[src/rtl/fb_write_arbiter.sv]
// Round-robin framebuffer write arbiter: bounded bursts, 1-cycle registered write port, ready held low while arb_enable is low.
// Optional per-requester beat counters are built only when FB_ARB_PERF_COUNTERS_EN is defined.
module fb_write_arbiter #(
  parameter int NUM_REQ    = 3,
  parameter int ADDR_WIDTH = 15,
  parameter int DATA_WIDTH = 12,
  parameter int MAX_BURST  = 16
) (
  input  logic                             clk,
  input  logic                             rstn,
  input  logic                             arb_enable,
  input  logic [NUM_REQ-1:0]               req_valid,
  output logic [NUM_REQ-1:0]               req_ready,
  input  logic [NUM_REQ-1:0]               req_last,
  input  logic [NUM_REQ*ADDR_WIDTH-1:0]    req_addr,
  input  logic [NUM_REQ*DATA_WIDTH-1:0]    req_data,
  output logic                             write_en,
  output logic [ADDR_WIDTH-1:0]            write_addr,
  output logic [DATA_WIDTH-1:0]            write_data,
  output logic                             grant_valid,
  output logic [$clog2(NUM_REQ)-1:0]       grant_id,
  input  logic                             counter_clear,
  output logic [NUM_REQ*16-1:0]            beat_count
);

  localparam int IDW = $clog2(NUM_REQ);
  localparam int BW  = $clog2(MAX_BURST + 1);

  typedef enum logic {IDLE, GRANT} state_t;

  state_t         state, state_nxt;
  logic [IDW-1:0] last_grant, last_nxt, gid_nxt;
  logic [BW-1:0]  burst_cnt, burst_nxt;
  logic [IDW-1:0] rr_winner;
  logic           rr_found;
  logic           owner_valid, owner_last, accept;
  logic [ADDR_WIDTH-1:0] sel_addr;
  logic [DATA_WIDTH-1:0] sel_data;

  // Search starts one past the previous owner so every requester gets a turn.
  always_comb begin
    int idx;
    idx       = 0;
    rr_winner = '0;
    rr_found  = 1'b0;
    for (int k = 1; k <= NUM_REQ; k++) begin
      idx = (int'(last_grant) + k) % NUM_REQ;
      if (!rr_found && req_valid[idx]) begin
        rr_found  = 1'b1;
        rr_winner = IDW'(idx);
      end
    end
  end

  assign owner_valid = req_valid[grant_id];
  assign owner_last  = req_last[grant_id];
  assign grant_valid = (state == GRANT);
  assign accept      = grant_valid && arb_enable && owner_valid;
  assign sel_addr    = req_addr[grant_id*ADDR_WIDTH +: ADDR_WIDTH];
  assign sel_data    = req_data[grant_id*DATA_WIDTH +: DATA_WIDTH];

  always_comb begin
    req_ready = '0;
    if (state == GRANT) req_ready[grant_id] = arb_enable;
  end

  always_comb begin
    state_nxt = state;
    gid_nxt   = grant_id;
    last_nxt  = last_grant;
    burst_nxt = burst_cnt;
    case (state)
      IDLE: begin
        if (rr_found) begin
          state_nxt = GRANT;
          gid_nxt   = rr_winner;
          last_nxt  = rr_winner;
          burst_nxt = '0;
        end
      end
      GRANT: begin
        // With arb_enable low everything freezes, including the valid-drop release.
        if (arb_enable) begin
          if (!owner_valid) begin
            state_nxt = IDLE;
          end else begin
            burst_nxt = burst_cnt + BW'(1);
            if (owner_last || (burst_cnt == BW'(MAX_BURST - 1))) state_nxt = IDLE;
          end
        end
      end
      default: state_nxt = IDLE;
    endcase
  end

  always_ff @(posedge clk or negedge rstn) begin
    if (!rstn) begin
      state      <= IDLE;
      grant_id   <= '0;
      last_grant <= IDW'(NUM_REQ - 1);
      burst_cnt  <= '0;
    end else begin
      state      <= state_nxt;
      grant_id   <= gid_nxt;
      last_grant <= last_nxt;
      burst_cnt  <= burst_nxt;
    end
  end

  always_ff @(posedge clk or negedge rstn) begin
    if (!rstn) begin
      write_en   <= 1'b0;
      write_addr <= '0;
      write_data <= '0;
    end else begin
      write_en <= accept;
      if (accept) begin
        write_addr <= sel_addr;
        write_data <= sel_data;
      end
    end
  end

`ifdef FB_ARB_PERF_COUNTERS_EN
  logic [15:0] cnt [NUM_REQ];

  always_ff @(posedge clk or negedge rstn) begin
    if (!rstn) begin
      for (int i = 0; i < NUM_REQ; i++) cnt[i] <= '0;
    end else begin
      for (int i = 0; i < NUM_REQ; i++) begin
        if (counter_clear)
          cnt[i] <= '0;
        else if (accept && (grant_id == IDW'(i)) && (cnt[i] != 16'hFFFF))
          cnt[i] <= cnt[i] + 16'd1;
      end
    end
  end

  always_comb begin
    beat_count = '0;
    for (int i = 0; i < NUM_REQ; i++) beat_count[i*16 +: 16] = cnt[i];
  end
`else
  logic unused_counter_clear;
  assign unused_counter_clear = counter_clear;
  assign beat_count = '0;
`endif

endmodule

[config.mk]
export PLATFORM = ihp-sg13g2
export DESIGN_NAME = fb_write_arbiter
export DESIGN_NICKNAME = d
export VERILOG_FILES = /design/src/rtl/fb_write_arbiter.sv
export SDC_FILE = /design/constraint.sdc
export NUM_CORES = 1
export LEC_CHECK = 0
export ABC_AREA = 1
export BUFFER_PORTS_ARGS = -buffer_cell sg13g2_buf_2
export CORE_UTILIZATION = 45
export DETAILED_ROUTE_END_ITERATION = 10
export GPL_TIMING_DRIVEN = 0
export PLACE_DENSITY_LB_ADDON = 0.1
export SLEW_MARGIN = 40
export SYNTH_ARGS = -nofsm -noshare
export SYNTH_HDL_FRONTEND = slang
export SYNTH_SLANG_ARGS = --single-unit
[constraint.sdc]
create_clock -name clk -period 1.3 [get_ports clk]
set_input_delay 0.26 -clock clk [delete_from_list [all_inputs] [get_ports clk]]
set_output_delay 0.26 -clock clk [all_outputs]
set_load 0.05 [all_outputs]
# Word-level counts from Yosys, hierarchy flattened
# Cells that the tools add are included.
# word_totals
register_bits,38
inputBits,91
out_inout_bits,82
elab_cells,70
# op_classes
add_sub_neg,4
mul,2
div_mod_pow,3
magnitude_cmp,5
n_eq_ne,4
shift,2
muxes,31
bitwise_logic,2
reduce_logical,10
# ops
cell,n
"< comparator 32 x 4 -> 1 bit, second input constant",3
"modulo 32 x 3 -> 32 bit, second input constant",3
indexed part select 45 x 7 -> 15 bit,1
indexed part select 36 x 7 -> 12 bit,1
two-way mux 1 bit,16
two-way mux 5 bit,3
binary-select mux 1 bit (select 2 bit),5
case mux 5 bit (2 select lines),1
"adder 2 x 2 -> 3 bit, second input constant",2
"multiplier 2 x 4 -> 6 bit, second input constant",1
two-way mux 2 bit,3
"adder 5 x 1 -> 5 bit, second input constant",1
"equality test 5 x 4 -> 1 bit, second input constant",1
logical AND 1 bit,5
"multiplier 2 x 2 -> 4 bit, second input constant",1
"!= test 2 bit, second input constant",2
"adder 2 x 1 -> 3 bit, second input constant",1
bitwise AND 3 bit,1
"< comparator 2 x 3 -> 1 bit, second input constant",1
two-way mux 3 bit,1
AND reduction 3 bit,1
demux 1 bit (select 2 bit),1
"greater-or-equal comparator 2 x 1 -> 1 bit, second input constant",1
logical NOT 1 bit,2
other kinds (5),5

# Longest topological paths before layout
# Gate-level depths: netlist (run 1).
# depth
depth_word,14
ltp_mapped,11
ltp_nobuf,8

# Worst setup path before layout (run 1)
# Ideal clock, no wire load.
# synth_path
path_kind,reg2out
start,reg grant_id[1]
end,out req_ready[0]
arrival_time_ns,1.012
required_ns,1.040
slack_ns,0.028
path_stages_with_launch,5
n_path_buf,2
path_cell_list,dfrbpq_1 -> nor2_2 -> buf_2 -> buf_2 -> nor2b_1
# synth_via
elab_chain_cells,6
elab_cells_between_ends,7
cone_classes,2 x order compare; 3 x mux; 1 x bitwise; 1 x reduce/logical
# synth_rtl
element,line_no,rtl
start: declaration,21,"output logic [$clog2(NUM_REQ)-1:0] grant_id,"
start signal: assignment,104,grant_id <= gid_nxt;
< comparator 2 x 3 -> 1 bit (implied by the code) or greater-or-equal comparator 2 x 1 -> 1 bit (tied branches),64,if (state == GRANT) req_ready[grant_id] = arb_enable;
logical AND 1 bit (implied by the code),64,
two-way mux 1 bit (implied by the code),64,
demux 1 bit (select 2 bit) *,64,
bitwise AND 3 bit (no source line) *,-,
two-way mux 3 bit *,64,
end: declaration,13,"output logic [NUM_REQ-1:0] req_ready,"
# Mark *: on every way between the ends. The rest lies on a longest branch, timed or not.

# Final worst setup path (run 1)
# layout_path
start,reg grant_id[0]
end,reg write_data[8]
# layout_via
elab_chain_cells,3
elab_cells_between_ends,5
cone_classes,1 x mul; 1 x shift; 2 x mux; 1 x reduce/logical
# layout_rtl
element,line_no,rtl
"parallel branches: the longest is 3 deep, another holds multiplier 2 x 2 -> 4 bit",-,
end signal: assignment,119,write_data <= sel_data;
end: declaration,19,"output logic [DATA_WIDTH-1:0] write_data,"
# Several ways; the timed one is not identified. The select of a mux whose other input is x is not followed.
# A chain may end at the register's enable or synchronous reset.

==> metrics.md, run 1 <==
| Metric | Value |
|---|---|
| Status | `finished, final reports clean` |
| Largest family of logic cells by synthesized area | `simple AND/OR/NAND/NOR gates` |
| Pins over their fanout limit | `0` |
| Drt drc | `0` |
| Die W | `132 um` |
| Post-synthesis simple-gate area fraction | `0.243` |
| Vias in the first global route | `2,835` |
| RSZ-0062 raised after global routing | `true` |
| Avg Cell Area, Syn | `13.9 um^2` |
| Initial Util | `0.465` |
| Hold crit path type | `input pin to async pin` |
| Register-to-Register Path Depth | `8` |
| Worst slew pin tran | `0.245 ns` |
| Root buf cell | `buf_4` |
| Cell Pwr Density | `1040 nW/um^2` |
| PortBufs | `123` |
| H-tree Lvls | `3` |
| First DRT Iteration DRCs | `176` |
| Leakage power | `216 nW` |
| Post-synthesis compound-gate area fraction | `0.171` |
| CP Capture Type | `register` |
| TritonCTS clock tree | `done` |
| Mapped Cells | `305` |
| CTS Sinks | `37` |
| Core Box Area | `9120 um^2` |
| Total power | `6.51 mW` |
| Antenna-violating nets left | `0` |
| Most common cell in the netlist | `buf_1` |
| Synth area leaders | `dfrbpq_1 (43%), a221oi_1 (9.2%), buf_1 (9.2%)` |
| Fin. max-slew vios | `0` |
| Fmax | `824 MHz` |
| Top post-synthesis cells by count | `buf_1 (54), nor2_1 (38), dfrbpq_1 (37)` |
| Routability cong. | `0.590` |
| Gr ovfl total | `0` |
| Final core utilization | `0.686` |
| Clock buffer depth | `2` |
| CP required | `1.40 ns` |
| Pre-CTS setup slack | `-0.487 ns` |
| Final setup fails | `0` |
| CTS buffer count | `9` |
| Vias | `2,673` |
| Crit Path Max Fanout | `8` |
| Post-route setup slack | `0.0865 ns` |
| Post-synthesis mux area share | `0` |
| Max_cap viols | `0` |
| Synth-to-layout area growth | `47.5%` |
| Clk Latency, worst-skew pair | `0.23 ns` |
| Largest net degree at the start of global routing | `9` |
| Worst Skew | `0.00685 ns` |
| Global-route wire length before repair | `19,900 um` |
| Die height | `132 um` |
| Share of layout cells above drive strength 1 | `0.324` |
| Leading area contributor after synthesis | `dfrbpq_1` |
| Well Taps | `0` |
| Hpwl dp | `10,800 um` |
| Critical Path Start Type | `register` |
| R2R Path Start | `grant_id[0]$_DFFE_PN0P_` |
| Hold Buf Count CTS | `0` |
| NumNets Final | `614` |
| Io pins | `173` |
| Top-area cell type share of the netlist area | `0.427` |
| Layout Cells excl Fill | `524` |
| All-Layer GR Usage | `0.104` |
| Period utilisation layout | `0.933` |
| Drt wl/cell | `25.0 um` |
| WS Path Type | `register to register` |
| VDD IR max | `9690 uV` |
| Diodes inserted | `0` |
| Count of cell types in the netlist | `24` |
| Yosys reg bits | `37` |
| Slew Limit Headroom | `0.902` |
| Worst EP arrival | `1.31 ns` |
| Die area | `17,400 um^2` |
| Syn. warnings | `1` |
| Mapped cell area | `4240 um^2` |
| Detailed Routing Iterations Pass 1 | `4` |
| Row Count | `25` |
| Post-Route WL | `13,100 um` |
| Clk pin slew, worst setup/hold paths | `0.05 ns` |
| Ys flop type | `dfrbpq_1` |
| Drt via density | `5.10` |
| XOR/XNOR Fraction of Synth Area | `0` |
| Sequential area share after synthesis | `0.427` |
| Final worst path period need | `1.21 ns` |
| Initial antenna violation count | `0` |
| R2R setup slack | `0.09 ns` |
| Fin. Hold Viols | `0` |
| Worst reg2reg endpoint | `write_data[8]$_DFFE_PN0P_` |
| Placed insts | `497` |
-- how the worst max path moves through the flow --
stage	cells after the start	to	from	slack (ns)
finish	8	write_data[8]$_DFFE_PN0P_	grant_id[0]$_DFFE_PN0P_	0.09
global route	11	grant_id[1]$_DFFE_PN0P_	grant_id[0]$_DFFE_PN0P_	-0.004
CTS	8	req_ready[0]	grant_id[0]$_DFFE_PN0P_	-0.05
detailed placement	9	req_ready[0]	grant_id[0]$_DFFE_PN0P_	-0.49
global placement	6	req_ready[0]	grant_id[0]$_DFFE_PN0P_	0.07
floorplan	4	req_ready[0]	grant_id[1]$_DFFE_PN0P_	0.03
-- worst max-delay path: stages, from the launching register on --
cell and delay (ns):
dfrbpq_2 0.23, inv_4 0.05, nor2_2 0.07, buf_4 0.11, buf_2 0.14, buf_1 0.13, buf_2 0.15, a221oi_1 0.12
a21oi_1 0.09
-- cells by family (layout without fill, tap and decap cells) --
| family | after synthesis | count (layout) |
|---|---|---|
| other cells | 1 | 48 |
| buf+inv | 80 | 252 |
| simple gates | 124 | 124 |
| compound gates | 63 | 63 |
| flops | 37 | 37 |
-- routing by layer --
metal | GRT usage | routed length [um]
Metal5 | 0 | 0
Metal4 | 0.00190 | 303
Metal3 | 0.167 | 6110
Metal2 | 0.257 | 6680
-- sequential cells by signal, summed over array words and instances, names as in the netlist --
| name | flops |
|---|---|
| write_addr | 15 |
| write_data | 12 |
| burst_cnt | 5 |
| grant_id | 2 |
| grant_valid | 1 |
| last_grant | 1 |
| write_en | 1 |
-- stage by stage --
step | hold WS, ns | instance area [um^2] | TNS, ns
3_5_place_dp | 0.292 | 5860 | -10.04
3_3_place_gp | 0.289 | 5700 | 0
6_report | 0.232 | 6260 | 0
2_1_floorplan | 0.290 | 4580 | 0
4_1_cts | 0.223 | 6280 | -0.0518
5_1_grt | 0.206 | 6260 | -0.00364
-- power breakdown --
part	switching (mW)	internal [mW]
sequential	0.194	2.27
combinational	2.23	1.28
clock	0.275	0.261
-- what timing repair did --
action / in CTS / in global routing
endpoints found under the hold margin: 0 / 0
resized for setup: 34 / 10
pin swaps: 1 / 3
setup buffers: 14 / 8
setup endpoints to repair: 31 / 25
-- cell type report --
class                   instances  area (um^2)
repair buffers                163         1540
fillers                       486         2860
tie cells                      48          348
inverters                      15         88.9
clock buffers                   9          131
clock inverters                 3         16.3
flip-flops and latches         37         1820
plain buffers                  62          553
multi-input cells             187         1770
-- cell usage in the layout (no fill, tap or decap) --
cell and n:
buf_2 132, buf_1 77, tielo 48, nor2_1 37
dfrbpq_1 35, a21oi_1 28, and2_1 27, a221oi_1 27
nand2_1 21, inv_1 16, buf_4 16, nand3_1 15
nor3_1 8, buf_8 8, nor2_2 5, o21ai_1 5
nor2b_1 5, nand2_2 3, a22oi_1 2, dfrbpq_2 2
inv_4 1, nor2b_2 1, inv_2 1, nand4_1 1
nand2b_1 1, a21o_1 1, buf_16 1
(Power assumes the default switching activity.)
==> run 2, diff against run 1 <==
PLACE_DENSITY = 0.88   (was default)
PLACE_DENSITY_LB_ADDON = default   (was 0.1)
==> run 2 against run 1 <==
Net effect:
- critical endpoint unchanged
- combinational power is 2% higher
- sequential share of layout area is 0.31 points lower
- largest power group unchanged
- maximum frequency is 0.75% lower
==> metrics.md, run 2 (synthesis gave the netlist of run 1 again) <==
| Metric | Value |
|---|---|
| Synth-to-layout area growth | `49.1%` |
| PortBufs | `123 (unchanged)` |
| Clk Latency, worst-skew pair | `0.22 ns (about the same)` |
| Share of layout cells above drive strength 1 | `0.344 (+0.0198)` |
| Hold Buf Count CTS | `0 (unchanged)` |
| Clock buffer depth | `2 (unchanged)` |
| Fin Setup TNS | `0 ns (unchanged)` |
| Row Count | `25 (unchanged)` |
| Core Box Area | `9120 um^2 (unchanged)` |
| Worst hold start | `req_data[35]` |
| Die W | `132 um (unchanged)` |
| Crit Path Max Fanout | `8 (unchanged)` |
| Most frequent cells in the layout | `buf_2 (130), buf_1 (73), tielo (48), dfrbpq_1 (35), nor2_1 (31)` |
| Worst Skew | `0.00208 ns (-0.00477 ns)` |
| CTS Sinks | `37 (unchanged)` |
| Fin. Hold Viols | `0 (unchanged)` |
| Pins over their fanout limit | `0 (unchanged)` |
| Hold crit path type | `input pin to register` |
| WS Path Type | `register to register` |
| Worst slew pin tran | `0.239 ns (-0.00560 ns)` |
| Routability cong. | `0.589 (-0.10%)` |
| Leading cell type in the layout, fill and taps excluded | `buf_2` |
| Slew Limit Headroom | `0.905 (+0.00223)` |
| Layout Cells excl Fill | `520 (-0.76%)` |
| Top reg by flops | `write_addr` |
| Gr ovfl total | `0 (unchanged)` |
| Die area | `17,400 um^2 (unchanged)` |
| Initial antenna violation count | `0 (unchanged)` |
| Drt wl/cell | `25.3 um (+1.2%)` |
| Drt via density | `5.24 (+2.8%)` |
| Max reg flops | `15 (unchanged)` |
| Antenna-violating nets left | `0 (unchanged)` |
| Final worst path period need | `1.22 ns (+0.00916 ns)` |
| Final Cell Area | `6330 um^2 (+1.1%)` |
| Vias in the first global route | `2,874 (+1.4%)` |
| Final setup fails | `0 (unchanged)` |
| First DRT Iteration DRCs | `154 (-13%)` |
| Drt drc | `0 (unchanged)` |
| Status | `finished, final reports clean` |
| Cell Pwr Density | `1050 nW/um^2 (+0.58%)` |
| Well Taps | `0 (unchanged)` |
| Worst EP arrival | `1.32 ns (about the same)` |
| NumNets Final | `610 (-0.65%)` |
| Diodes inserted | `0 (unchanged)` |
| Pre-CTS setup slack | `-0.467 ns (+0.0203 ns)` |
| TritonCTS clock tree | `done` |
| Leakage power | `217 nW (+0.49%)` |
| Dpl cell area | `5860 um^2 (unchanged)` |
| Critical Path Start | `grant_id[0]$_DFFE_PN0P_` |
| Post-route setup slack | `0.0773 ns (-0.00916 ns)` |
| Wire length on Metal3 | `5890 um (-3.6%)` |
| Total power | `6.62 mW (+1.7%)` |
| Clk pin slew, worst setup/hold paths | `0.04 ns (about the same)` |
| CP Capture Type | `register` |
| Detailed Routing Iterations Pass 1 | `4 (unchanged)` |
| All-Layer GR Usage | `0.102 (-0.00146)` |
| CP required | `1.40 ns (about the same)` |
| H-tree Lvls | `3 (unchanged)` |
| Final core utilization | `0.694 (+0.00736)` |
| Largest net degree at the start of global routing | `9 (unchanged)` |
| Post-Route WL | `13,200 um (+0.41%)` |
| Fmax | `818 MHz (-0.75%)` |
| CTS buffer count | `9 (unchanged)` |
| Critical Path Start Type | `register` |
| Hpwl dp | `11,000 um (+1.9%)` |
| Fin. max-slew vios | `0 (unchanged)` |
| VDD IR max | `8710 uV (-10%)` |
| Wl on Metal2 | `6700 um (+0.28%)` |
| Hold_ws | `0.257 ns (+0.0252 ns)` |
| Global-route wire length before repair | `19,600 um (-1.3%)` |
| Initial Util | `0.465 (unchanged)` |
| Max_cap viols | `0 (unchanged)` |
| R2R Path Start | `grant_id[0]$_DFFE_PN0P_` |
| Period utilisation layout | `0.941 (+0.00705)` |
| Vias | `2,726 (+2.0%)` |
| Root buf cell | `buf_4` |
| Io pins | `173 (unchanged)` |
| Die height | `132 um (unchanged)` |
| Top flop regs | `write_addr: 15 flops, write_data: 12 flops, burst_cnt: 5 flops` |
| Metal4 routed WL | `561 um (+85%)` |
| Placed insts | `497 (unchanged)` |
-- run 2: cell count changes in the layout (fill, tap and decap cells not counted) --
cell and delta:
buf_2 -2, a21oi_2 +2, buf_4 -1, buf_16 +1, a21oi_1 -2, nand2_1 -1
nor2_2 +6, buf_8 +2, nor2_1 -6, nand2_2 +1, buf_1 -4
-- run 2: path summary, 6_finish.rpt --
kind	slack [ns]	end	cells past startpoint
setup / recovery	0.08	write_data[8]$_DFFE_PN0P_	12
hold / removal	0.26	write_data[11]$_DFFE_PN0P_	3
setup reg to reg	0.08	write_data[8]$_DFFE_PN0P_	12
hold reg to reg	0.31	write_data[11]$_DFFE_PN0P_	2
max in group asynchronous	0.39	write_data[0]$_DFFE_PN0P_	4
min in group asynchronous	0.34	write_data[4]$_DFFE_PN0P_	2
-- run 2: what timing repair did --
action                                  CTS  global route
hold endpoints to repair                  0             0
endpoints found under the setup margin   29            25
pin swaps                                 4             6
setup buffers                            16             2
gates resized for setup                  35            25
-- run 2: final cells by class --
type / instances / area (um^2)
fill: 468 / 2790
timing repair buffer: 159 / 1570
multi-input combinational: 187 / 1800
sequential: 37 / 1820
tie: 48 / 348
inverter: 15 / 88.9
buffer: 62 / 552
clock buffer: 9 / 131
clock inverter: 3 / 16.3
-- run 2: worst max-delay path, stage by stage (launching register included) --
cell,delay [ns]
dfrbpq_2,0.23
nor2_2,0.08
buf_2,0.08
nand2_2,0.03
nand3_1,0.13
nand2_2,0.07
inv_2,0.04
buf_8,0.08
buf_16,0.08
buf_8,0.08
buf_8,0.08
nor2_1,0.08
a21oi_2,0.04
-- run 2: per-layer routing --
layer / share of wire / up-vias / global-route usage
Metal5: 0 / - / 0
Metal3: 0.45 / 85 / 0.158
Metal4: 0.043 / 0 / 0.00569
Metal2: 0.51 / 1237 / 0.258
Metal1: - / 1404 / -
-- run 2: report_power, final --
| group | switching (mW) | total, mW | internal (mW) |
|---|---|---|---|
| Clock | 0.265 | 0.526 | 0.260 |
| Combinational | 2.26 | 3.59 | 1.33 |
| Sequential | 0.226 | 2.50 | 2.28 |
| Total | 2.75 | 6.62 | 3.87 |
